==> config.mk <==
export PLATFORM = ihp-sg13g2
export DESIGN_NAME = pe_cmd_sched_flat
export DESIGN_NICKNAME = d
export VERILOG_FILES = /design/src/rtl/pe_sched_pkg.sv /design/src/rtl/pe_cmd_sched_if.sv /design/src/rtl/pe_sched_fifo.sv /design/src/rtl/pe_cmd_sched.sv /design/src/flat_wrapper.sv
export SDC_FILE = /design/constraint.sdc
export NUM_CORES = 1
export LEC_CHECK = 0
export ABC_AREA = 0
export BUFFER_PORTS_ARGS = -buffer_cell sg13g2_buf_2
export CORE_MARGIN = 20
export CORE_UTILIZATION = 45
export CTS_BUF_LIST = sg13g2_buf_4 sg13g2_buf_8
export DETAILED_ROUTE_END_ITERATION = 16
export HOLD_SLACK_MARGIN = 0.06
export PLACE_DENSITY = 0.68
export SLEW_MARGIN = 20
export SYNTH_ARGS = -nofsm -noshare
export SYNTH_HDL_FRONTEND = slang
export SYNTH_SLANG_ARGS = --single-unit
==> constraint.sdc <==
create_clock -name clk -period 2.5 [get_ports clk]
set_clock_uncertainty 0.05 [all_clocks]
set_input_delay 0 -clock clk [delete_from_list [all_inputs] [get_ports clk]]
set_output_delay 0 -clock clk [all_outputs]
set_load 0.01 [all_outputs]
==> src/rtl/pe_sched_pkg.sv <==
// pe_sched_pkg -- shared types and constants for the PE command scheduler.
//   OP_MAC / OP_ACT / OP_NORM : legal PE opcodes (instr[31:28])
//   state_e                   : scheduler FSM states
//   fifo_entry_t              : queued command {requester id, instruction}
//   is_legal_op()             : opcode legality check used by the FSM
package pe_sched_pkg;

  localparam logic [3:0] OP_MAC  = 4'h1;
  localparam logic [3:0] OP_ACT  = 4'h2;
  localparam logic [3:0] OP_NORM = 4'h3;

  typedef enum logic [1:0] {
    ST_IDLE  = 2'd0,
    ST_ISSUE = 2'd1,
    ST_WAIT  = 2'd2,
    ST_RESP  = 2'd3
  } state_e;

  typedef struct packed {
    logic [1:0]  id;
    logic [31:0] instr;
  } fifo_entry_t;

  function automatic logic is_legal_op(input logic [3:0] op);
    return (op == OP_MAC) || (op == OP_ACT) || (op == OP_NORM);
  endfunction

endpackage

==> src/rtl/pe_cmd_sched_if.sv <==
// pe_cmd_sched_if -- requester and PE-core signals of the command scheduler.
//   req_valid_i / req_ready_o / req_instr_i : per-requester command handshake
//   pe_valid_o / pe_ready_i / pe_instr_o    : command towards the PE core
//   pe_done_i                               : PE result-valid pulse
//   done_valid_o / done_id_o / done_err_o   : completion pulse
//   busy_o / err_timeout_o                  : status
// slave modport is the scheduler side, master the environment side.
interface pe_cmd_sched_if #(
  parameter int NUM_REQ = 2
);

  logic [NUM_REQ-1:0]    req_valid_i;
  logic [NUM_REQ-1:0]    req_ready_o;
  logic [32*NUM_REQ-1:0] req_instr_i;
  logic                  pe_valid_o;
  logic                  pe_ready_i;
  logic [31:0]           pe_instr_o;
  logic                  pe_done_i;
  logic                  done_valid_o;
  logic [1:0]            done_id_o;
  logic                  done_err_o;
  logic                  busy_o;
  logic                  err_timeout_o;

  modport slave (
    input  req_valid_i, req_instr_i, pe_ready_i, pe_done_i,
    output req_ready_o, pe_valid_o, pe_instr_o, done_valid_o,
           done_id_o, done_err_o, busy_o, err_timeout_o
  );

  modport master (
    output req_valid_i, req_instr_i, pe_ready_i, pe_done_i,
    input  req_ready_o, pe_valid_o, pe_instr_o, done_valid_o,
           done_id_o, done_err_o, busy_o, err_timeout_o
  );

endinterface

==> src/rtl/pe_sched_fifo.sv <==
// pe_sched_fifo -- synchronous command FIFO with count-based full/empty.
//   clk, rst_n    : clock, asynchronous active-low reset
//   push, wdata   : write request (ignored when full)
//   pop, rdata    : read request (ignored when empty); rdata shows the head
//   full, empty   : status derived from the registered count
module pe_sched_fifo
  import pe_sched_pkg::*;
#(
  parameter int DEPTH = 4
) (
  input  logic        clk,
  input  logic        rst_n,
  input  logic        push,
  input  fifo_entry_t wdata,
  input  logic        pop,
  output fifo_entry_t rdata,
  output logic        full,
  output logic        empty
);

  localparam int PTR_W = $clog2(DEPTH);
  localparam int CNT_W = $clog2(DEPTH + 1);

  fifo_entry_t      mem [DEPTH];
  logic [PTR_W-1:0] wr_ptr_reg, rd_ptr_reg;
  logic [CNT_W-1:0] count_reg;
  logic             push_ok, pop_ok;

  assign full    = (count_reg == CNT_W'(DEPTH));
  assign empty   = (count_reg == '0);
  assign push_ok = push && !full;
  assign pop_ok  = pop && !empty;
  // Head is visible combinationally so the FSM can decode it in the pop cycle.
  assign rdata   = mem[rd_ptr_reg];

  function automatic logic [PTR_W-1:0] ptr_inc(input logic [PTR_W-1:0] p);
    return (p == PTR_W'(DEPTH - 1)) ? '0 : p + 1'b1;
  endfunction

  // Storage carries no reset: queued data is meaningless once the count is 0.
  always_ff @(posedge clk) begin
    if (push_ok) mem[wr_ptr_reg] <= wdata;
  end

  always_ff @(posedge clk or negedge rst_n) begin
    if (!rst_n) begin
      wr_ptr_reg <= '0;
      rd_ptr_reg <= '0;
      count_reg  <= '0;
    end else begin
      if (push_ok) wr_ptr_reg <= ptr_inc(wr_ptr_reg);
      if (pop_ok)  rd_ptr_reg <= ptr_inc(rd_ptr_reg);
      case ({push_ok, pop_ok})
        2'b10:   count_reg <= count_reg + 1'b1;
        2'b01:   count_reg <= count_reg - 1'b1;
        default: count_reg <= count_reg;
      endcase
    end
  end

endmodule

==> src/rtl/pe_cmd_sched.sv <==
// pe_cmd_sched -- round-robin command scheduler in front of a PE core.
//   clk, rst_n : clock, asynchronous active-low reset
//   bus        : pe_cmd_sched_if.slave (requesters, PE core, completion, status)
// Parameters: NUM_REQ (2..4), FIFO_DEPTH (power of two), TIMEOUT (1..255).
// Granted commands are queued, then issued one at a time to the PE; each
// produces exactly one completion pulse, in acceptance order.
module pe_cmd_sched
  import pe_sched_pkg::*;
#(
  parameter int NUM_REQ    = 2,
  parameter int FIFO_DEPTH = 4,
  parameter int TIMEOUT    = 255
) (
  input  logic             clk,
  input  logic             rst_n,
  pe_cmd_sched_if.slave    bus
);

  logic [31:0] req_instr [NUM_REQ];
  logic [NUM_REQ-1:0] grant;
  logic        push, pop, fifo_full, fifo_empty;
  fifo_entry_t push_entry, head;
  logic [1:0]  rr_reg, rr_next;

  state_e      state_reg, state_next;
  logic [7:0]  cnt_reg, cnt_next;
  logic [1:0]  cur_id_reg, cur_id_next;
  logic        cur_err_reg, cur_err_next;
  logic [31:0] pe_instr_reg, pe_instr_next;
  logic        timeout_hit;
  logic        pe_valid_reg, pe_valid_next;
  logic        done_valid_reg, done_valid_next;
  logic [1:0]  done_id_reg, done_id_next;
  logic        done_err_reg, done_err_next;
  logic        err_timeout_reg;

  genvar gi;
  generate
    for (gi = 0; gi < NUM_REQ; gi++) begin : g_req
      assign req_instr[gi] = bus.req_instr_i[32*gi +: 32];
    end
  endgenerate

  function automatic int rot_idx(input logic [1:0] base, input int off);
    return (int'(base) + off) % NUM_REQ;
  endfunction

  // Round-robin pick: first valid requester at or after rr_reg. The registered
  // full flag blocks grants even when the FSM pops in the same cycle.
  always_comb begin
    grant      = '0;
    push       = 1'b0;
    push_entry = '0;
    rr_next    = rr_reg;
    if (!fifo_full) begin
      for (int i = 0; i < NUM_REQ; i++) begin
        if (!push && bus.req_valid_i[rot_idx(rr_reg, i)]) begin
          grant[rot_idx(rr_reg, i)] = 1'b1;
          push             = 1'b1;
          push_entry.id    = 2'(rot_idx(rr_reg, i));
          push_entry.instr = req_instr[rot_idx(rr_reg, i)];
          rr_next          = 2'((rot_idx(rr_reg, i) + 1) % NUM_REQ);
        end
      end
    end
  end

  // Grant is combinational; hold it low while reset is asserted.
  assign bus.req_ready_o = rst_n ? grant : '0;

  pe_sched_fifo #(.DEPTH(FIFO_DEPTH)) u_fifo (
    .clk   (clk),
    .rst_n (rst_n),
    .push  (push),
    .wdata (push_entry),
    .pop   (pop),
    .rdata (head),
    .full  (fifo_full),
    .empty (fifo_empty)
  );

  // State register together with datapath and registered outputs.
  always_ff @(posedge clk or negedge rst_n) begin
    if (!rst_n) begin
      rr_reg          <= '0;
      state_reg       <= ST_IDLE;
      cnt_reg         <= '0;
      cur_id_reg      <= '0;
      cur_err_reg     <= 1'b0;
      pe_instr_reg    <= '0;
      pe_valid_reg    <= 1'b0;
      done_valid_reg  <= 1'b0;
      done_id_reg     <= '0;
      done_err_reg    <= 1'b0;
      err_timeout_reg <= 1'b0;
    end else begin
      if (push) rr_reg <= rr_next;
      state_reg       <= state_next;
      cnt_reg         <= cnt_next;
      cur_id_reg      <= cur_id_next;
      cur_err_reg     <= cur_err_next;
      pe_instr_reg    <= pe_instr_next;
      pe_valid_reg    <= pe_valid_next;
      done_valid_reg  <= done_valid_next;
      done_id_reg     <= done_id_next;
      done_err_reg    <= done_err_next;
      err_timeout_reg <= err_timeout_reg | timeout_hit;
    end
  end

  // Next-state logic.
  always_comb begin
    state_next    = state_reg;
    cnt_next      = cnt_reg;
    cur_id_next   = cur_id_reg;
    cur_err_next  = cur_err_reg;
    pe_instr_next = pe_instr_reg;
    pop           = 1'b0;
    timeout_hit   = 1'b0;
    case (state_reg)
      ST_IDLE: begin
        if (!fifo_empty) begin
          pop         = 1'b1;
          cur_id_next = head.id;
          if (is_legal_op(head.instr[31:28])) begin
            cur_err_next  = 1'b0;
            pe_instr_next = head.instr;
            state_next    = ST_ISSUE;
          end else begin
            // Illegal opcode never reaches the PE; complete with error.
            cur_err_next = 1'b1;
            state_next   = ST_RESP;
          end
        end
      end
      ST_ISSUE: begin
        if (pe_valid_reg && bus.pe_ready_i) begin
          cnt_next   = '0;
          state_next = ST_WAIT;
        end
      end
      ST_WAIT: begin
        if (bus.pe_done_i) begin
          cur_err_next = 1'b0;
          state_next   = ST_RESP;
        end else begin
          cnt_next = cnt_reg + 1'b1;
          // cnt_reg counts WAIT cycles already elapsed without a result.
          if (cnt_reg == 8'(TIMEOUT - 1)) begin
            timeout_hit  = 1'b1;
            cur_err_next = 1'b1;
            state_next   = ST_RESP;
          end
        end
      end
      ST_RESP: state_next = ST_IDLE;
      default: state_next = ST_IDLE;
    endcase
  end

  // Output logic: next values of the registered outputs. pe_valid rises the
  // cycle after ISSUE is entered and drops right after the handshake.
  always_comb begin
    pe_valid_next   = (state_reg == ST_ISSUE) && !(pe_valid_reg && bus.pe_ready_i);
    done_valid_next = (state_reg == ST_RESP);
    done_id_next    = (state_reg == ST_RESP) ? cur_id_reg : 2'd0;
    done_err_next   = (state_reg == ST_RESP) ? cur_err_reg : 1'b0;
  end

  assign bus.pe_valid_o    = pe_valid_reg;
  assign bus.pe_instr_o    = pe_instr_reg;
  assign bus.done_valid_o  = done_valid_reg;
  assign bus.done_id_o     = done_id_reg;
  assign bus.done_err_o    = done_err_reg;
  assign bus.err_timeout_o = err_timeout_reg;
  assign bus.busy_o        = !fifo_empty || (state_reg != ST_IDLE);

endmodule

==> src/flat_wrapper.sv <==
// flat-port wrapper written by rule: the top's interface ports become plain ports
module pe_cmd_sched_flat import pe_sched_pkg::*;
#(
  parameter int NUM_REQ    = 2,
  parameter int FIFO_DEPTH = 4,
  parameter int TIMEOUT    = 255
)
  (clk, rst_n, bus_req_valid_i, bus_req_instr_i, bus_pe_ready_i, bus_pe_done_i, bus_req_ready_o, bus_pe_valid_o, bus_pe_instr_o, bus_done_valid_o, bus_done_id_o, bus_done_err_o, bus_busy_o, bus_err_timeout_o);
  pe_cmd_sched_if #(.NUM_REQ(NUM_REQ)) bus_i ();
  input  logic clk;
  input  logic rst_n;
  input wire logic [$bits(bus_i.req_valid_i)-1:0] bus_req_valid_i;
  input wire logic [$bits(bus_i.req_instr_i)-1:0] bus_req_instr_i;
  input wire logic [$bits(bus_i.pe_ready_i)-1:0] bus_pe_ready_i;
  input wire logic [$bits(bus_i.pe_done_i)-1:0] bus_pe_done_i;
  output wire logic [$bits(bus_i.req_ready_o)-1:0] bus_req_ready_o;
  output wire logic [$bits(bus_i.pe_valid_o)-1:0] bus_pe_valid_o;
  output wire logic [$bits(bus_i.pe_instr_o)-1:0] bus_pe_instr_o;
  output wire logic [$bits(bus_i.done_valid_o)-1:0] bus_done_valid_o;
  output wire logic [$bits(bus_i.done_id_o)-1:0] bus_done_id_o;
  output wire logic [$bits(bus_i.done_err_o)-1:0] bus_done_err_o;
  output wire logic [$bits(bus_i.busy_o)-1:0] bus_busy_o;
  output wire logic [$bits(bus_i.err_timeout_o)-1:0] bus_err_timeout_o;
  assign bus_i.req_valid_i = bus_req_valid_i;
  assign bus_i.req_instr_i = bus_req_instr_i;
  assign bus_i.pe_ready_i = bus_pe_ready_i;
  assign bus_i.pe_done_i = bus_pe_done_i;
  assign bus_req_ready_o = bus_i.req_ready_o;
  assign bus_pe_valid_o = bus_i.pe_valid_o;
  assign bus_pe_instr_o = bus_i.pe_instr_o;
  assign bus_done_valid_o = bus_i.done_valid_o;
  assign bus_done_id_o = bus_i.done_id_o;
  assign bus_done_err_o = bus_i.done_err_o;
  assign bus_busy_o = bus_i.busy_o;
  assign bus_err_timeout_o = bus_i.err_timeout_o;
  pe_cmd_sched #(.NUM_REQ(NUM_REQ), .FIFO_DEPTH(FIFO_DEPTH), .TIMEOUT(TIMEOUT)) u_core (.clk(clk), .rst_n(rst_n), .bus(bus_i));
endmodule
==> ihp-sg13g2_excerpts/config.mk <==
# Excerpt of ihp-sg13g2/config.mk
# The design's config.mk overrides what is set with ?=.
export DONT_USE_CELLS += \
sg13g2_lgcp_1 \
sg13g2_sighold \
sg13g2_slgcp_1 \
sg13g2_dfrbp_2
export IO_PLACER_V ?= Metal2
export IO_PLACER_H ?= Metal3
export CORE_MARGIN ?= 17.5
export PLACE_DENSITY ?= 0.65
export MIN_ROUTING_LAYER    ?= Metal2
export MAX_ROUTING_LAYER    ?= Metal5
==> ihp-sg13g2_excerpts/tech.lef <==
# Excerpt of ihp-sg13g2/lef/sg13g2_tech.lef
LAYER Metal2
  TYPE ROUTING ;
  DIRECTION VERTICAL ;
  PITCH 0.48 ;
  WIDTH 0.20 ;
END Metal2
LAYER Metal3
  TYPE ROUTING ;
  DIRECTION HORIZONTAL ;
  PITCH 0.42 ;
  WIDTH 0.20 ;
END Metal3
LAYER Metal4
  TYPE ROUTING ;
  DIRECTION VERTICAL ;
  PITCH 0.48 ;
  WIDTH 0.20 ;
END Metal4
LAYER Metal5
  TYPE ROUTING ;
  DIRECTION HORIZONTAL ;
  PITCH 0.42 ;
  WIDTH 0.20 ;
END Metal5
# Excerpt of ihp-sg13g2/lef/sg13g2_stdcell.lef
SITE CoreSite
  CLASS CORE ;
  SIZE 0.48 BY 3.78 ;
END CoreSite
==> ihp-sg13g2_excerpts/setRC.tcl <==
# Excerpt of ihp-sg13g2/setRC.tcl
# Resistance in kohm and capacitance in pF, per um of wire. Final timing uses extracted values instead.
set_layer_rc -layer Metal2 -resistance 2.53519E-03 -capacitance 1.69121E-04
set_layer_rc -layer Metal3 -resistance 1.54329E-03 -capacitance 1.82832E-04
set_layer_rc -layer Metal4 -resistance 6.31424E-04 -capacitance 1.66454E-04
set_layer_rc -layer Metal5 -resistance 6.84051E-04 -capacitance 8.57431E-05
set_wire_rc -signal -resistance 2.07259E-03 -capacitance 1.73072E-04
set_wire_rc -clock -resistance 2.48603E-03 -capacitance 1.44812E-04
==> ihp-sg13g2_excerpts/cells.lib <==
/* Excerpt of the cell library that the flow read, with its values unchanged. It holds, for a
   selection of cell families, the type with the most total area after synthesis of run 1. It also
   covers part of the worst setup path after synthesis of run 1. Delay tables are given for some
   arcs of that path. Everything else is left out. */
/* ihp-sg13g2/lib/sg13g2_stdcell_typ_1p20V_25C.lib */
library (sg13g2_stdcell_typ_1p20V_25C) {
  delay_model : table_lookup;
  capacitive_load_unit (1,pf);
  leakage_power_unit : "1pW";
  time_unit : "1ns";
  voltage_unit : "1V";
  input_threshold_pct_fall : 50;
  input_threshold_pct_rise : 50;
  nom_temperature : 25;
  nom_voltage : 1.2;
  output_threshold_pct_fall : 50;
  output_threshold_pct_rise : 50;
  slew_lower_threshold_pct_fall : 20;
  slew_lower_threshold_pct_rise : 20;
  slew_upper_threshold_pct_fall : 80;
  slew_upper_threshold_pct_rise : 80;
  operating_conditions (sg13g2_stdcell_typ_1p20V_25C) {
    process : 1;
    temperature : 25;
    voltage : 1.2;
  }
  lu_table_template (TIMING_DELAY_7x7ds1) {
    variable_1 : input_net_transition;
    variable_2 : total_output_net_capacitance;
  }
  cell (sg13g2_buf_8) {
    area : 23.5872;
    cell_leakage_power : 692.69;
    pin (X) {
      direction : "output";
      function : "A";
      timing () {
        related_pin : "A";
        timing_sense : positive_unate;
        timing_type : combinational;
        cell_rise (TIMING_DELAY_7x7ds1) {
          index_1 ("0.0186, 0.0966, 0.174, 0.3294, 0.6408, 1.263, 2.5074");
          index_2 ("0.001, 0.1872, 0.312, 0.5184, 0.864, 1.44, 2.4");
          values ( \
            "0.0558704, 0.128711, 0.172578, 0.244419, 0.365035, 0.565099, 0.898737", \
            "0.0936785, 0.167695, 0.211413, 0.283443, 0.403843, 0.604508, 0.938082", \
            "0.118276, 0.194256, 0.23788, 0.309986, 0.430223, 0.630608, 0.964049", \
            "0.153844, 0.234287, 0.277558, 0.348997, 0.468887, 0.668695, 1.00243", \
            "0.202884, 0.292883, 0.335451, 0.406911, 0.526009, 0.725633, 1.05896", \
            "0.269509, 0.377137, 0.419155, 0.489546, 0.608051, 0.806617, 1.13888", \
            "0.359444, 0.487487, 0.536873, 0.606497, 0.725066, 0.923544, 1.25452" \
          );
        }
      }
    }
    pin (A) {
      direction : "input";
      capacitance : 0.00856578;
      rise_capacitance : 0.00870885;
      fall_capacitance : 0.00842272;
    }
  }
  cell (sg13g2_dfrbpq_1) {
    area : 48.9888;
    cell_leakage_power : 510.516;
    pin (Q) {
      direction : "output";
      function : "IQ";
      timing () {
        related_pin : "CLK";
        timing_sense : non_unate;
        timing_type : rising_edge;
        cell_rise (TIMING_DELAY_7x7ds1) {
          index_1 ("0.0186, 0.0966, 0.174, 0.3294, 0.6408, 1.263, 2.5074");
          index_2 ("0.001, 0.0234, 0.039, 0.0648, 0.108, 0.18, 0.3");
          values ( \
            "0.156312, 0.221556, 0.264872, 0.336742, 0.456284, 0.655461, 0.98727", \
            "0.193883, 0.259702, 0.303134, 0.374646, 0.494267, 0.693571, 1.02603", \
            "0.219552, 0.28525, 0.328671, 0.400172, 0.519756, 0.718981, 1.05283", \
            "0.258003, 0.323679, 0.367198, 0.438686, 0.558207, 0.75734, 1.0894", \
            "0.313349, 0.378983, 0.422406, 0.494019, 0.613563, 0.812697, 1.14462", \
            "0.389671, 0.455303, 0.498808, 0.570266, 0.689911, 0.889149, 1.22102", \
            "0.492522, 0.55849, 0.601935, 0.673454, 0.793027, 0.992345, 1.32417" \
          );
        }
      }
    }
    pin (CLK) {
      direction : "input";
      capacitance : 0.00276968;
      rise_capacitance : 0.00296935;
      fall_capacitance : 0.00253673;
    }
    pin (D) {
      direction : "input";
      capacitance : 0.00141962;
      rise_capacitance : 0.00140953;
      fall_capacitance : 0.00142972;
    }
    pin (RESET_B) {
      direction : "input";
      capacitance : 0.00508666;
      rise_capacitance : 0.00509659;
      fall_capacitance : 0.00507838;
    }
    ff (IQ,IQN) {
      clear : "RESET_B'";
      clocked_on : "CLK";
      next_state : "D";
    }
  }
  cell (sg13g2_mux2_1) {
    area : 18.144;
    cell_leakage_power : 246.339;
    pin (X) {
      direction : "output";
      function : "(!S*A0)+(S*A1)";
    }
    pin (A0) {
      direction : "input";
      capacitance : 0.00278055;
      rise_capacitance : 0.00282301;
      fall_capacitance : 0.00273808;
    }
    pin (A1) {
      direction : "input";
      capacitance : 0.00288461;
      rise_capacitance : 0.0029269;
      fall_capacitance : 0.00284232;
    }
    pin (S) {
      direction : "input";
      capacitance : 0.00505031;
      rise_capacitance : 0.00509659;
      fall_capacitance : 0.00500403;
    }
  }
  cell (sg13g2_nand2_2) {
    area : 10.8864;
    pin (Y) {
      direction : "output";
      function : "!(A*B)";
      timing () {
        related_pin : "B";
        timing_sense : negative_unate;
        timing_type : combinational;
        cell_rise (TIMING_DELAY_7x7ds1) {
          index_1 ("0.0186, 0.0966, 0.174, 0.3294, 0.6408, 1.263, 2.5074");
          index_2 ("0.001, 0.0468, 0.078, 0.1296, 0.216, 0.36, 0.6");
          values ( \
            "0.0246127, 0.0903247, 0.133784, 0.205462, 0.325464, 0.525477, 0.858124", \
            "0.0487727, 0.133504, 0.17829, 0.250165, 0.370137, 0.570481, 0.902809", \
            "0.0611994, 0.168046, 0.21761, 0.292105, 0.412426, 0.612261, 0.945095", \
            "0.0776601, 0.22231, 0.28416, 0.370306, 0.49817, 0.700453, 1.03333", \
            "0.0970966, 0.301209, 0.384331, 0.496352, 0.649772, 0.871069, 1.21215", \
            "0.117837, 0.402762, 0.52099, 0.672913, 0.87744, 1.15228, 1.53852", \
            "0.135257, 0.528177, 0.697817, 0.918504, 1.20165, 1.57283, 2.06489" \
          );
        }
      }
    }
    pin (A) {
      direction : "input";
      capacitance : 0.00559162;
      rise_capacitance : 0.00568422;
      fall_capacitance : 0.00549903;
    }
    pin (B) {
      direction : "input";
      capacitance : 0.00571313;
      rise_capacitance : 0.00595231;
      fall_capacitance : 0.00547395;
    }
  }
  cell (sg13g2_o21ai_1) {
    area : 9.072;
    cell_leakage_power : 126.64;
    pin (Y) {
      direction : "output";
      function : "!((A1+A2)*B1)";
    }
    pin (A1) {
      direction : "input";
      capacitance : 0.00337155;
      rise_capacitance : 0.00346418;
      fall_capacitance : 0.00327892;
    }
    pin (A2) {
      direction : "input";
      capacitance : 0.0033406;
      rise_capacitance : 0.00352754;
      fall_capacitance : 0.00315366;
    }
    pin (B1) {
      direction : "input";
      capacitance : 0.00320963;
      rise_capacitance : 0.00329962;
      fall_capacitance : 0.00311964;
    }
  }
}
=== Yosys cells after proc, flatten, opt, wreduce, memory -nomap -nowiden ===
Memories as Yosys holds them, arrays and structs flattened.
Cells that the tools add are included.

* Register bits: 59
* Memory bits (writable): 136
* Output and inout bits: 41
* Word-level logic and storage cells: 134
* Memories kept: 1

* Add/sub/neg operators: 8
* Order comparisons: 6
* Equality and inequality tests: 16
* Multiplexer cells: 55
* Bitwise operators: 7
* Reductions and logical operators: 27

{| class="wikitable"
|+ Memory list
! name !! depth !! width !! read ports !! clocked after memory_dff !! write ports !! line !! text
|-
| u_core.u_fifo.mem || 4 || 34 || 1 || 0 || 1 || pe_sched_fifo.sv:24 || <nowiki>fifo_entry_t mem [DEPTH];</nowiki>
|}

{| class="wikitable"
|+ Operator list
! cell !! count
|-
| $mux 32 || 6
|-
| $mux 34 || 2
|-
| $ge 32x2->1 const B || 2
|-
| $mux 33 || 1
|-
| $not 1->32 || 1
|-
| $not 32->32 || 1
|-
| $mux 2 || 13
|-
| $mux 1 || 25
|-
| $mux 8 || 2
|-
| $pmux 8 s2 || 1
|-
| $reduce_and 3->1 || 5
|-
| $eq 2x2->1 const B || 5
|-
| $reduce_bool 2->1 || 5
|-
| $add 8x1->8 const B || 1
|-
| $eq 4x2->1 const B || 2
|-
| $eq 8x8->1 const B || 1
|-
| $pmux 2 s4 || 1
|-
| $logic_and 1x1->1 || 7
|-
| $pmux 3 s2 || 1
|-
| $add 2x1->2 const B || 2
|-
| $eq 2x1->1 const B || 2
|-
| $eq 4x1->1 const B || 1
|-
| $logic_not 1->1 || 4
|-
| $ne 2x2->1 const B || 2
|-
| 21 further kinds || 26
|}

=== Logic depth before layout (Yosys ltp) ===
Gate-level depths: netlist of run 1.

* Depth after elaboration: 11
* Gate-level depth with buffers: 9
* Mapped depth without buffers: 5

=== Modules after synthesis ===
Synthesis of run 1 repeated with hierarchy kept, for this count alone.

* Cell total of the unflattened synthesis: 631
* Area, all modules: 16631.3 um^2

{| class="wikitable"
|+ Modules (own cells, without submodules)
! module !! instances !! cells each !! area an instance (um^2) !! sequential area each (um^2)
|-
| pe_sched_fifo || 1 || 382 || 11967.8 || 7005.4
|-
| pe_cmd_sched || 1 || 249 || 4663.5 || 2547.4
|}

=== Worst setup path before layout of run 1 ===
No wires, ideal clock.

* Path type: register to register
* From: register u_core.u_fifo.rd_ptr_reg[0]
* To: register u_core.pe_instr_reg[0] (netlist: u_core.bus.pe_instr_o[0])
* Setup time: 122 ps
* Data arrival time: 978 ps
* Path slack: 1350 ps
* Stages on the path, launching flop included: 8
* Buffers on the path: 2
* Clock period less this slack: 1150 ps
* Cell sequence: dfrbpq_1 -> buf_16 -> mux4_1 -> nor2_1 -> nor2b_2 -> nand2_2 -> buf_8 -> mux2_1

* Word-level cells in the longest chain between the ends: 5
* Elaborated cells between the ends (all ways): 7
* Those cells by class: eq/ne (3); reduce/logical (3); memory (1)

{| class="wikitable"
|+ Ends and longest elaborated chain
! what !! line !! text
|-
| start: declaration || pe_sched_fifo.sv:25 || <nowiki>logic [PTR_W-1:0] wr_ptr_reg, rd_ptr_reg;</nowiki>
|-
| start signal: assignment || pe_sched_fifo.sv:52 || <nowiki>if (pop_ok) rd_ptr_reg <= ptr_inc(rd_ptr_reg);</nowiki>
|-
| $mem_v2 4x34 (*) || n/a ||
|-
| $eq 4x1->1 or $eq 4x2->1 (tied branches) || pe_sched_pkg.sv:25 || <nowiki>return (op == OP_MAC) || (op == OP_ACT) || (op == OP_NORM);</nowiki>
|-
| $logic_or 1x1->1 (2 in a row) || pe_sched_pkg.sv:25 ||
|-
| $reduce_and 3->1 (no line) || n/a ||
|-
| end signal: assignment || pe_cmd_sched.sv:102 || <nowiki>pe_instr_reg <= pe_instr_next;</nowiki>
|-
| end: declaration || pe_cmd_sched.sv:29 || <nowiki>logic [31:0] pe_instr_reg, pe_instr_next;</nowiki>
|}

Every way passes the cells marked *; elsewhere a longest branch is shown, timed or not.
A chain may end at the register's enable or synchronous reset.

=== Final worst setup path of run 1 ===
* From: register u_core.u_fifo.count_reg[0]
* To: memory u_core.u_fifo.mem[0][21] in the netlist's numbering

* Word-level cells in the longest chain between the ends: 5
* Elaborated cells between the ends (all ways): 7
* Those cells by class: eq/ne (1); mux (4); reduce/logical (2)

{| class="wikitable"
|+ Ends and longest elaborated chain
! what !! line !! text
|-
| start: declaration || pe_sched_fifo.sv:26 || <nowiki>logic [CNT_W-1:0] count_reg;</nowiki>
|-
| start signal: assignment || pe_sched_fifo.sv:54 || <nowiki>2'b10: count_reg <= count_reg + 1'b1;</nowiki>
|-
| start signal: assignment || pe_sched_fifo.sv:55 || <nowiki>2'b01: count_reg <= count_reg - 1'b1;</nowiki>
|-
| start signal: assignment || pe_sched_fifo.sv:56 || <nowiki>default: count_reg <= count_reg;</nowiki>
|-
| $eq 3x3->1 (*) || pe_sched_fifo.sv:29 || <nowiki>assign full = (count_reg == CNT_W'(DEPTH));</nowiki>
|-
| $mux 1 or $logic_not 1->1 (tied branches) || n/a ||
|-
| $logic_and 1x1->1 || pe_sched_fifo.sv:31 || <nowiki>assign push_ok = push && !full;</nowiki>
|-
| $mux 1 || pe_sched_fifo.sv:42 || <nowiki>if (push_ok) mem[wr_ptr_reg] <= wdata;</nowiki>
|-
| $mux 1 (not written as such) || pe_sched_fifo.sv:42 ||
|-
| end: declaration || pe_sched_fifo.sv:24 ||
|}

Marks and branches as above.

=== Cells and area after synthesis of run 1, for the excerpt's cell types ===
{| class="wikitable"
|+ Instances and area
! library cell !! count !! area (um^2)
|-
| dfrbpq_1 || 189 || 9258.9
|-
| mux2_1 || 162 || 2939.3
|-
| buf_8 || 21 || 495.3
|-
| o21ai_1 || 42 || 381.0
|-
| nand2_2 || 30 || 326.6
|-
| types not in the excerpt (28) || 187 || 2676.2
|-
| all cells || 631 || 16077.4
|}

=== Slew, load and delay along the worst setup path after synthesis of run 1 ===
No wires, ideal clock.

* Path type: register to register
* Clock arrival at the launching flip-flop: 0.0000 ns

{| class="wikitable"
|+ Arcs
! library cell !! arc !! edges !! input slew (ns) !! load (pF) !! arc delay (ns)
|-
| dfrbpq_1 || CLK -> Q || rise -> rise || 0.0000 || 0.0173 || 0.1948
|-
| buf_16 || A -> X || rise -> rise || 0.0798 || 0.0426 || 0.0939
|-
| mux4_1 || S0 -> X || rise -> fall || 0.0272 || 0.0058 || 0.2166
|-
| nor2_1 || A -> Y || fall -> rise || 0.0471 || 0.0058 || 0.0794
|-
| nor2b_2 || A -> Y || rise -> fall || 0.0710 || 0.0116 || 0.0502
|-
| nand2_2 || B -> Y || fall -> rise || 0.0361 || 0.0363 || 0.0840
|-
| buf_8 || A -> X || rise -> rise || 0.0884 || 0.0510 || 0.1095
|-
| mux2_1 || S -> X || rise -> fall || 0.0412 || 0.0014 || 0.1496
|}

* Data arrival time: 0.9780 ns
* Data required time: 2.3281 ns
* Path slack: 1.3501 ns

==> results.sh, run 1 <==
export IMPL_rrSetupSlack_ps=340
export IMPL_portBuffers=109
export IMPL_drv_slew=0
export IMPL_reg2reg_depth=8
export IMPL_core_area_mm2=0.03494
export IMPL_clk_insertion_delay_late_ps=310
export IMPL_yosys_area_top_type_share_pct=57.59
export IMPL_clockBufferDepth=3
export IMPL_criticalPathCategory="register to register"
export IMPL_ant_nets=0
export IMPL_synth_distinct_cells=33
export IMPL_slew_headroom_pct=77.31
export IMPL_dieHeight_um=229.0
export IMPL_hp_class="input port to register"
export IMPL_critPathMaxFanout=7
export IMPL_syn_area_per_cell_um2=25.48
export IMPL_nNetsFinal=1076
export IMPL_synth_seq_cells=189
export IMPL_cts_sinks=189
export IMPL_cts_resized=0
export IMPL_cp_data_required_time_ps=2640
export IMPL_holdWs_ps=90.74
export IMPL_tightest_slew_ps=569.0
export IMPL_nFillCells=1750
export IMPL_numCtsBuffers=49
export IMPL_worstPathArrival_ps=2300
export IMPL_synth_largest_area_cell="dfrbpq_1"
export IMPL_netlist_top_cells_area="dfrbpq_1, mux2_1, mux4_1"
export IMPL_postCtsSetupBuffers=0
export IMPL_cpMaxStageDelayCell="a221oi_1"
export IMPL_r2r_end="u_core.u_fifo.mem[0][21]"
export IMPL_final_cell_mix="dfrbpq_1, mux2_1, tiehi"
export IMPL_overflow=0
export IMPL_dp_cells=887
export IMPL_cp_cell_sequence="nor2_2, a221oi_1, buf_4, buf_4, nand2_2, o21ai_1, dlygate4sd3_1, mux2_1"
export IMPL_fin_crit_sh_pct=86.52
export IMPL_drive_gt1_share_pct=20.06
export IMPL_largest_reg_flops=132
export IMPL_vias=5447
export IMPL_via_per_inst=5.409
export IMPL_hold_viol=0
export IMPL_dieArea_mm2=0.05245
export IMPL_endpoint_kind="register"
export IMPL_hold_path_depth=4
export IMPL_swShare_pct=21.67
export IMPL_postCtsHoldBufs=68
export IMPL_mostFrequentLayoutCell="dfrbpq_1"
export IMPL_clkTransAtPathRegs_ps=30
export IMPL_hp_start="bus_req_instr_i[63]"
export IMPL_yosysWarnings=1
export IMPL_h_tree_depth=5
export IMPL_start_util_pct=46.01
export IMPL_start_kind="register"
export IMPL_r2r_start="u_core.u_fifo.count_reg[0]"
export IMPL_n_antenna_cell=0
export IMPL_p_int_uw=9388
export IMPL_leakagePower_uw=1.093
export IMPL_firstDrtPassIters=4
export IMPL_dp_hpwl_mm=19.83
export IMPL_max_stage_delay_ps=490
export IMPL_cts_tree="done"
export IMPL_maxCapViolations=0
export IMPL_p_clk_share_pct=19.0
export IMPL_area_delta_synth_final_pct=23.80
export IMPL_hold_path_end="u_core.u_fifo.mem[1][31]"
export IMPL_tns_ps=0
export IMPL_cts_root_buffer="buf_8"
export IMPL_drc_errors=0
export IMPL_grt_first_pass_wirelength_mm=41.05
export IMPL_setup_violations_final=0
export IMPL_seqPwrFrac_pct=52.4
export IMPL_grt_pass1_vias=5959
export IMPL_final_cells=1007
export IMPL_drtIter0Drc=220
export IMPL_ys_seq_area_share_pct=57.59
export IMPL_grt_start_max_net_pins=17
export IMPL_totalWireLength_mm=26.76
export IMPL_tap_cells=0
export IMPL_wl_per_cell_um=26.58
export IMPL_rsz0062_at_grt="false"
export IMPL_ir_drop_v=0.006307
export IMPL_powerDensity_mw_per_mm2=602.2
export IMPL_drv_fanout=1
export IMPL_rows=49
export IMPL_status="finished with violations"
export IMPL_finalCriticalPeriod_ps=2163
export IMPL_synthCells=631
export IMPL_ioPinCount=111
export IMPL_synth_area_mm2=0.01608
export IMPL_grtUsageTotal_pct=6.891
export IMPL_cpMostUsedCell="buf_4"
export IMPL_dieWidth_um=229.0
export IMPL_pwr_share_comb_pct=28.6
export IMPL_antenna_found_initial=0
export IMPL_switching_power_uw=2597
export IMPL_fmax_ghz=0.4623
export IMPL_violations="max-fanout violations"
export IMPL_place_congestion=0.5026
## layer usage
| layer | part of all wire, % | wire length (µm) | GRT usage, % | vias to the layer above |
|---|---|---|---|---|
| Metal4 | 1.1 | 301 | 0.1264 | 0 |
| Metal1 | - | - | - | 3000 |
| Metal3 | 45 | 11950 | 11.27 | 43 |
| Metal2 | 54 | 14510 | 16.76 | 2404 |
| Metal5 | 0 | 0 | 0 | - |
## cell usage after synthesis
cell / number
dfrbpq_1: 189
mux2_1: 162
inv_1: 42
o21ai_1: 42
mux4_1: 32
nand2_2: 30
nand2_1: 22
buf_8: 21
nor2_1: 15
and2_1: 11
xnor2_1: 8
buf_4: 7
nand3_1: 6
a21oi_1: 5
buf_1: 5
buf_2: 5
buf_16: 4
nand3b_1: 3
xor2_1: 3
nand2b_1: 2
nand4_1: 2
nor2_2: 2
nor2b_1: 2
nor3_1: 2
a21oi_2: 1
a221oi_1: 1
a22oi_1: 1
nor2b_2: 1
nor4_1: 1
or2_1: 1
or3_1: 1
tiehi: 1
tielo: 1
## kinds of logic (layout without fill, tap and decap cells)
logic type | count (synthesis) | in the layout | share of synthesized area [%]
multiplexers | 194 | 194 | 25.87
AO/OA/AOI/OAI | 50 | 50 | 2.900
AND/OR/NAND/NOR | 101 | 101 | 5.789
XOR/XNOR | 11 | 11 | 0.9931
buffers and inverters | 84 | 329 | 6.771
flip-flops | 189 | 189 | 57.59
other | 2 | 133 | 0.09028
## worst max-delay path: cells and delay by family (launching register included)
| family | cells | cell delay (ps) |
|---|---|---|
| AOI/OAI and AO/OA | 2 | 540 |
| DFF | 1 | 250 |
| muxes | 1 | 120 |
| and+or+nand+nor | 2 | 170 |
| buffers and inverters | 3 | 910 |
## worst max path at each step
stage,start,to,slack [ps]
finish,u_core.u_fifo.count_reg[0],u_core.u_fifo.mem[0][21],340
floorplan,u_core.u_fifo.rd_ptr_reg[0],u_core.bus.pe_instr_o[0],1350
global route,u_core.u_fifo.count_reg[0],u_core.u_fifo.mem[1][17],120
detailed placement,u_core.u_fifo.count_reg[0],u_core.u_fifo.mem[0][21],600
global placement,u_core.u_fifo.count_reg[0],u_core.u_fifo.mem[0][21],590
CTS,u_core.u_fifo.count_reg[0],u_core.u_fifo.mem[0][21],250
## power by group through the flow
stage	combinational [µW]	sequential, µW	clock, µW
2_1_floorplan	2870	6190	0
3_3_place_gp	3240	6330	0
3_5_place_dp	3260	6340	0
4_1_cts	3470	6300	2310
5_1_grt	3710	6390	2430
6_report	3420	6280	2280
## stage by stage
stage | total power [µW] | util, % | cell area [µm²] | setup slack, ps
finish | 11990 | 56.97 | 19900 | 337.1
global route | 12540 | 56.97 | 19900 | 120.3
CTS | 12080 | 56.97 | 19900 | 251.3
detailed placement | 9594 | 50.43 | 17620 | 595.3
global placement | 9568 | 50.43 | 17620 | 592.8
floorplan | 9052 | - | 17030 | 1350
## layout make-up
class                           count  area (µm²)  area share [%]
Sequential cell                   189        9259           46.52
Timing Repair Buffer              235        2564           12.88
Tie cell                          133       965.3           4.850
Clock inverter                      3       16.33         0.08204
Inverter                           42       228.6           1.149
Multi-Input combinational cell    356        5715           28.71
Clock buffer                       49        1156           5.807
Power figures use the tool's default switching activity.
==> inputs of run 2 (changes only) <==
- BUFFER_PORTS_ARGS: -buffer_cell sg13g2_buf_2 -> -buffer_cell sg13g2_buf_4
- SYNTH_HIERARCHICAL: unset -> 1
==> results.sh, run 2 <==
export IMPL_cts_tree="done"
export IMPL_n_antenna_cell=0
export IMPL_hold_viol=0
export IMPL_multiInputGateArea_mm2=0.006056
export IMPL_area_delta_synth_final_pct=26.21
export IMPL_ioPinCount=111
export IMPL_synth_area_mm2=0.01663
export IMPL_fin_area_mm2=0.02099
export IMPL_r2r_start="u_core/rr_reg[0]"
export IMPL_r2r_end="u_core/u_fifo/mem[3][22]"
export IMPL_leakagePower_uw=1.127
export IMPL_fin_crit_sh_pct=79.94
export IMPL_drive_gt1_share_pct=17.27
export IMPL_finalCriticalPeriod_ps=1999
export IMPL_totalWireLength_mm=28.67
export IMPL_critPathMaxFanout=8
export IMPL_hp_class="input port to register"
export IMPL_ir_drop_v=0.005441
export IMPL_p_clk_share_pct=18.1
export IMPL_synth_seq_cells=195
export IMPL_cts_resized=0
export IMPL_cts_sinks=195
export IMPL_grt_pass1_vias=6338
export IMPL_cp_data_required_time_ps=2630
export IMPL_fmax_ghz=0.5003
export IMPL_seqPwrFrac_pct=52.4
export IMPL_netlist_top_cells_area="dfrbpq_1, mux2_1, mux4_1"
export IMPL_yosys_area_top_type_share_pct=57.44
export IMPL_final_cell_mix="dfrbpq_1, mux2_1, tiehi"
export IMPL_switching_power_uw=2721
export IMPL_via_per_inst=5.571
export IMPL_ys_seq_area_share_pct=57.44
export IMPL_synthTopCellsByCount="dfrbpq_1, mux2_1, nor2_1, a22oi_1, mux4_1"
export IMPL_yosysWarnings=5
export IMPL_core_area_mm2=0.03629
export IMPL_p_int_uw=9897
export IMPL_endpoint_kind="register"
export IMPL_portBuffers=110
export IMPL_h_tree_depth=5
export IMPL_rows=50
export IMPL_antenna_found_initial=0
export IMPL_status="finished with violations"
export IMPL_place_congestion=0.5384
export IMPL_tns_ps=0
export IMPL_vias=5677
export IMPL_maxCapViolations=0
export IMPL_start_util_pct=45.84
export IMPL_dp_hpwl_mm=21.23
export IMPL_dieArea_mm2=0.05394
export IMPL_start_kind="input port"
export IMPL_grt_first_pass_wirelength_mm=44.22
export IMPL_tap_cells=0
export IMPL_nFillCells=1787
export IMPL_pre_cts_slack_ps=608.5
export IMPL_drv_fanout=1
export IMPL_largest_reg_flops=136
export IMPL_crit_end="u_core/u_fifo/mem[3][22]"
export IMPL_swShare_pct=21.56
export IMPL_postCtsSetupBuffers=0
export IMPL_dieHeight_um=232.3
export IMPL_grt_start_max_net_pins=17
export IMPL_synthCells=631
export IMPL_clockBufferDepth=3
export IMPL_rrSetupSlack_ps=510
export IMPL_nNetsFinal=1088
export IMPL_synth_largest_area_cell="dfrbpq_1"
export IMPL_drv_slew=0
export IMPL_drc_errors=0
export IMPL_synth_flop_cell="dfrbpq_1"
export IMPL_setup_violations_final=0
export IMPL_place_area_mm2=0.01882
export IMPL_drtIter0Drc=186
export IMPL_tightest_slew_ps=504.9
export IMPL_powerDensity_mw_per_mm2=601.1
export IMPL_mostFrequentLayoutCell="dfrbpq_1"
export IMPL_criticalPathCategory="input port to register"
export IMPL_pwr_share_comb_pct=29.6
export IMPL_yosysMostFrequentCell="dfrbpq_1"
export IMPL_numCtsBuffers=49
export IMPL_ant_nets=0
export IMPL_worstPathArrival_ps=2130
export IMPL_firstDrtPassIters=6
export IMPL_register_area_mm2=0.009553
export IMPL_reg2reg_depth=7
export IMPL_clk_insertion_delay_late_ps=300
export IMPL_slew_headroom_pct=79.86
export IMPL_rsz0062_at_grt="false"
export IMPL_wl_per_cell_um=28.13
export IMPL_violations="max-fanout violations"
export IMPL_clkTransAtPathRegs_ps=30
export IMPL_worst_slack_ps=501.4
export IMPL_overflow=0
export IMPL_cts_root_buffer="buf_8"
export IMPL_synth_distinct_cells=38
export IMPL_syn_area_per_cell_um2=26.36
export IMPL_postCtsHoldBufs=61
export IMPL_grtUsageTotal_pct=7.111
export IMPL_startpoint="bus_req_valid_i[0]"
export IMPL_dieWidth_um=232.3
## run 2: critical path, stage by stage
cell	delay (ps)
dlygate4sd3_1	350
buf_4	90
inv_1	50
a21oi_1	400
buf_4	240
buf_1	160
a22oi_1	110
dlygate4sd3_1	400
nor2_1	170
mux2_1	140
## run 2: through the flow
stage / util (%) / std cells / hold WS, ps / total power [µW]
floorplan: - / 769 / 32.55 / 9662
finish: 57.85 / 1019 / 44.89 / 12620
CTS: 57.85 / 1019 / 61.97 / 12720
global placement: 51.88 / 906 / 150.3 / 10260
global route: 57.85 / 1019 / 65.79 / 13190
detailed placement: 51.88 / 906 / 161.4 / 10300
## run 2: area by class of cell
| class | instances | share of cell area, % |
|---|---|---|
| tie cells | 140 | 4.840 |
| inverters | 12 | 0.3111 |
| clock buffers | 49 | 5.506 |
| flip-flops and latches | 195 | 45.51 |
| multi-input cells | 378 | 28.85 |
| repair buffers | 242 | 14.91 |
| clock inverters | 3 | 0.07779 |
## run 2: worst min path at each step
stage | endpoint | start | cells past startpoint
after floorplan | bus_req_ready_o[1] | rst_n | 2
after global placement | u_core/rr_reg[0] | bus_req_valid_i[0] | 3
after detailed placement | u_core/rr_reg[0] | bus_req_valid_i[0] | 3
after CTS | u_core/u_fifo/mem[3][29] | bus_req_instr_i[61] | 4
after global routing | u_core/u_fifo/mem[3][29] | bus_req_instr_i[61] | 4
final | u_core/u_fifo/mem[1][16] | bus_req_instr_i[48] | 4
## run 2: logic make-up (layout without fill, tap and decap cells)
family                 Yosys count  after routing  share of synthesized area [%]
other                            2            140                        0.08728
XOR/XNOR                         9              9                         0.7855
AO/OA/AOI/OAI                   56             56                          3.516
buffers and inverters           56            306                          6.066
AND/OR/NAND/NOR                108            108                          5.618
multiplexers                   205            205                          26.49
flip-flops                     195            195                          57.44
## run 2: per-layer routing
layer	vias to the layer above	global-route usage [%]	share of wire (%)	routed length, µm
Metal1	3121	-	-	-
Metal3	46	11.55	44	12480
Metal5	-	0	0.014	4
Metal4	2	0	1.2	339
Metal2	2508	17.53	55	15850
## run 2: power groups by stage
| stage | Combinational [µW] | Sequential [µW] | Clock, µW |
|---|---|---|---|
| final | 3730 | 6610 | 2280 |
| after global routing | 4040 | 6730 | 2430 |
| after CTS | 3780 | 6630 | 2310 |
| after detailed placement | 3640 | 6660 | 0 |
| after global placement | 3610 | 6650 | 0 |
| after floorplan | 3170 | 6490 | 0 |
==> inputs of run 3 (changes only) <==
- ABC_AREA: 0 -> 1
- PLACE_DENSITY: 0.68 -> 0.7
- clock period: 2.5 -> 1.6 ns (I/O delays scaled with it)
==> results.sh, run 3 <==
export IMPL_yosysMostFrequentCell="nand2_1"
export IMPL_hp_class="input port to register"
export IMPL_hp_start="bus_req_instr_i[28]"
export IMPL_total_power_uw=20590
export IMPL_n_antenna_cell=0
export IMPL_dr_wl_metal4_um=790
export IMPL_endpoint_kind="register"
export IMPL_crit_buf_inv=3
export IMPL_start_util_pct=46.09
export IMPL_grt_pass1_vias=8965
export IMPL_worst_slack_ps=145.7
export IMPL_leakagePower_uw=1.193
export IMPL_multiInputGateArea_mm2=0.006947
export IMPL_final_cell_mix="nand2_1, dfrbpq_1, o21ai_1"
export IMPL_tightest_slew_ps=270.0
export IMPL_place_congestion=0.5655
export IMPL_grt_first_pass_wirelength_mm=55.06
export IMPL_grtUsageTotal_pct=7.954
export IMPL_start_kind="register"
export IMPL_drv_fanout=1
export IMPL_max_stage_delay_ps=220
export IMPL_wirelength_metal2_mm=16.39
export IMPL_fmax_ghz=0.6876
export IMPL_synthTopCellsByCount="nand2_1, dfrbpq_1, o21ai_1, a21oi_1, inv_1"
export IMPL_numCtsBuffers=49
export IMPL_violations="max-fanout violations"
export IMPL_cpMaxStageDelayCell="dfrbpq_1"
export IMPL_hold_viol=0
export IMPL_synthCells=1157
export IMPL_finalCriticalPeriod_ps=1454
export IMPL_syn_area_per_cell_um2=15.71
export IMPL_critPathTopFamily="simple AND/OR/NAND/NOR gates"
export IMPL_firstDrtPassIters=5
export IMPL_dp_hpwl_mm=27.62
export IMPL_clkTransAtPathRegs_ps=30
export IMPL_nFillCells=2146
export IMPL_largest_reg_flops=136
export IMPL_register_area_mm2=0.009555
export IMPL_grt_start_max_net_pins=17
export IMPL_ant_nets=0
export IMPL_pre_cts_slack_ps=-29.57
export IMPL_drc_errors=0
export IMPL_clockBufferDepth=3
export IMPL_startpoint="u_core/u_fifo/count_reg[1]"
export IMPL_yosys_area_top_type_share_pct=52.55
export IMPL_drive_gt1_share_pct=15.58
export IMPL_maxCapViolations=0
export IMPL_r2r_start="u_core/u_fifo/count_reg[1]"
export IMPL_synth_area_mm2=0.01818
export IMPL_drtIter0Drc=330
export IMPL_totalWireLength_mm=34.65
export IMPL_cts_sinks=195
export IMPL_cp_cell_sequence="nor2_2, nand2_2, inv_1, a21oi_2, nand2_2, nor2_2, nand2_2, buf_2, buf_2, o21ai_1"
export IMPL_dieWidth_um=241.0
export IMPL_wl_per_cell_um=22.31
export IMPL_powerDensity_mw_per_mm2=913.8
export IMPL_drv_slew=0
export IMPL_portBuffers=110
export IMPL_ioPinCount=111
export IMPL_holdWs_ps=78.98
export IMPL_ir_drop_v=0.01303
export IMPL_overflow=0
export IMPL_status="finished with violations"
export IMPL_cts_root_buffer="buf_8"
export IMPL_cp_data_required_time_ps=1730
export IMPL_netlist_top_cells_area="dfrbpq_1, nand2_1, o21ai_1"
export IMPL_h_tree_depth=5
export IMPL_synth_flop_cell="dfrbpq_1"
export IMPL_dieHeight_um=241.0
export IMPL_ys_seq_area_share_pct=52.55
export IMPL_dr_wl_metal3_mm=17.47
export IMPL_rows=52
export IMPL_criticalPathCategory="register to register"
export IMPL_vias=8552
export IMPL_setup_violations_final=0
export IMPL_tap_cells=0
export IMPL_rsz0062_at_grt="true"
export IMPL_synth_seq_cells=195
export IMPL_critPathMaxFanout=8
export IMPL_synth_largest_area_cell="dfrbpq_1"
export IMPL_mostFrequentLayoutCell="nand2_1"
export IMPL_synth_distinct_cells=29
export IMPL_area_delta_synth_final_pct=23.97
export IMPL_yosysWarnings=5
export IMPL_core_area_mm2=0.03944
export IMPL_worstPathArrival_ps=1580
export IMPL_dieArea_mm2=0.05808
export IMPL_fin_crit_sh_pct=90.89
export IMPL_clk_insertion_delay_late_ps=310
export IMPL_cpMostUsedCell="nand2_2"
export IMPL_antenna_found_initial=0
export IMPL_nNetsFinal=1622
export IMPL_via_per_inst=5.507
export IMPL_cts_tree="done"
export IMPL_slew_headroom_pct=89.23
[run 3: timing repair]
action | CTS | global route
pin swaps | 1 | 6
setup buffers | 2 | 8
setup endpoints to repair | 15 | 119
gates cloned | 0 | 0
hold endpoints to repair | 71 | 1
resized for setup | 0 | 20
hold buffers | 19 | 1
[run 3: path summary, 6_finish.rpt]
check / end / slack [ps] / depth (start not counted)
worst max-delay path: u_core/u_fifo/mem[1][13] / 150 / 10
worst min-delay path: u_core/u_fifo/mem[2][28] / 80 / 7
worst max register to register: u_core/u_fifo/mem[1][13] / 150 / 10
worst min register to register: u_core/bus.done_err_o / 220 / 1
max in group asynchronous: u_core/bus.pe_instr_o[28] / 690 / 5
min in group asynchronous: u_core/bus.pe_instr_o[21] / 240 / 2
[run 3: per-layer routing]
layer   up-vias  track usage, %  part of all wire, %
Metal2     3772           17.63                   47
Metal3      134           14.39                   50
Metal5        -               0                    0
Metal1     4646               -                    -
Metal4        0         0.09006                  2.3
[run 3: where the power goes]
group	switching [µW]	total, µW	internal, µW
registers	721	10100	9380
logic	4140	6920	2780
clock network	1320	3570	2250
[run 3: worst register-to-register path, delay by kind of cell, from the launching register on]
family                 cells  stage delay, ps
AND/OR/NAND/NOR            5             480
buffers and inverters      3             380
flip-flops                 1             220
AO/OA/AOI/OAI              2             190
[run 3: per-stage QoR]
step	area [µm²]	setup TNS (ps)	utilization, %	instances
global route	22540	-62.50	57.14	1553
global placement	20890	0	52.97	1471
floorplan	19160	0	-	1292
CTS	22390	0	56.77	1544
detailed placement	20890	-130.5	52.97	1471
finish	22540	0	57.14	1553
[run 3: logic make-up after synthesis]
group / share of synthesized area [%]
AOI/OAI and AO/OA: 18.33
and+or+nand+nor: 16.33
xor gates and xnor gates: 0.4791
DFF: 52.55
muxes: 2.995
other: 0.07985
buffers and inverters: 9.233
[run 3: area by class of cell]
class                   count  share of cell area [%]
inverters                  97                   2.431
repair buffers            291                   14.73
clock inverters             3                 0.07246
multi-input cells         781                   30.83
clock buffers              49                   5.128
tie cells                 137                   4.412
flip-flops and latches    195                   42.40
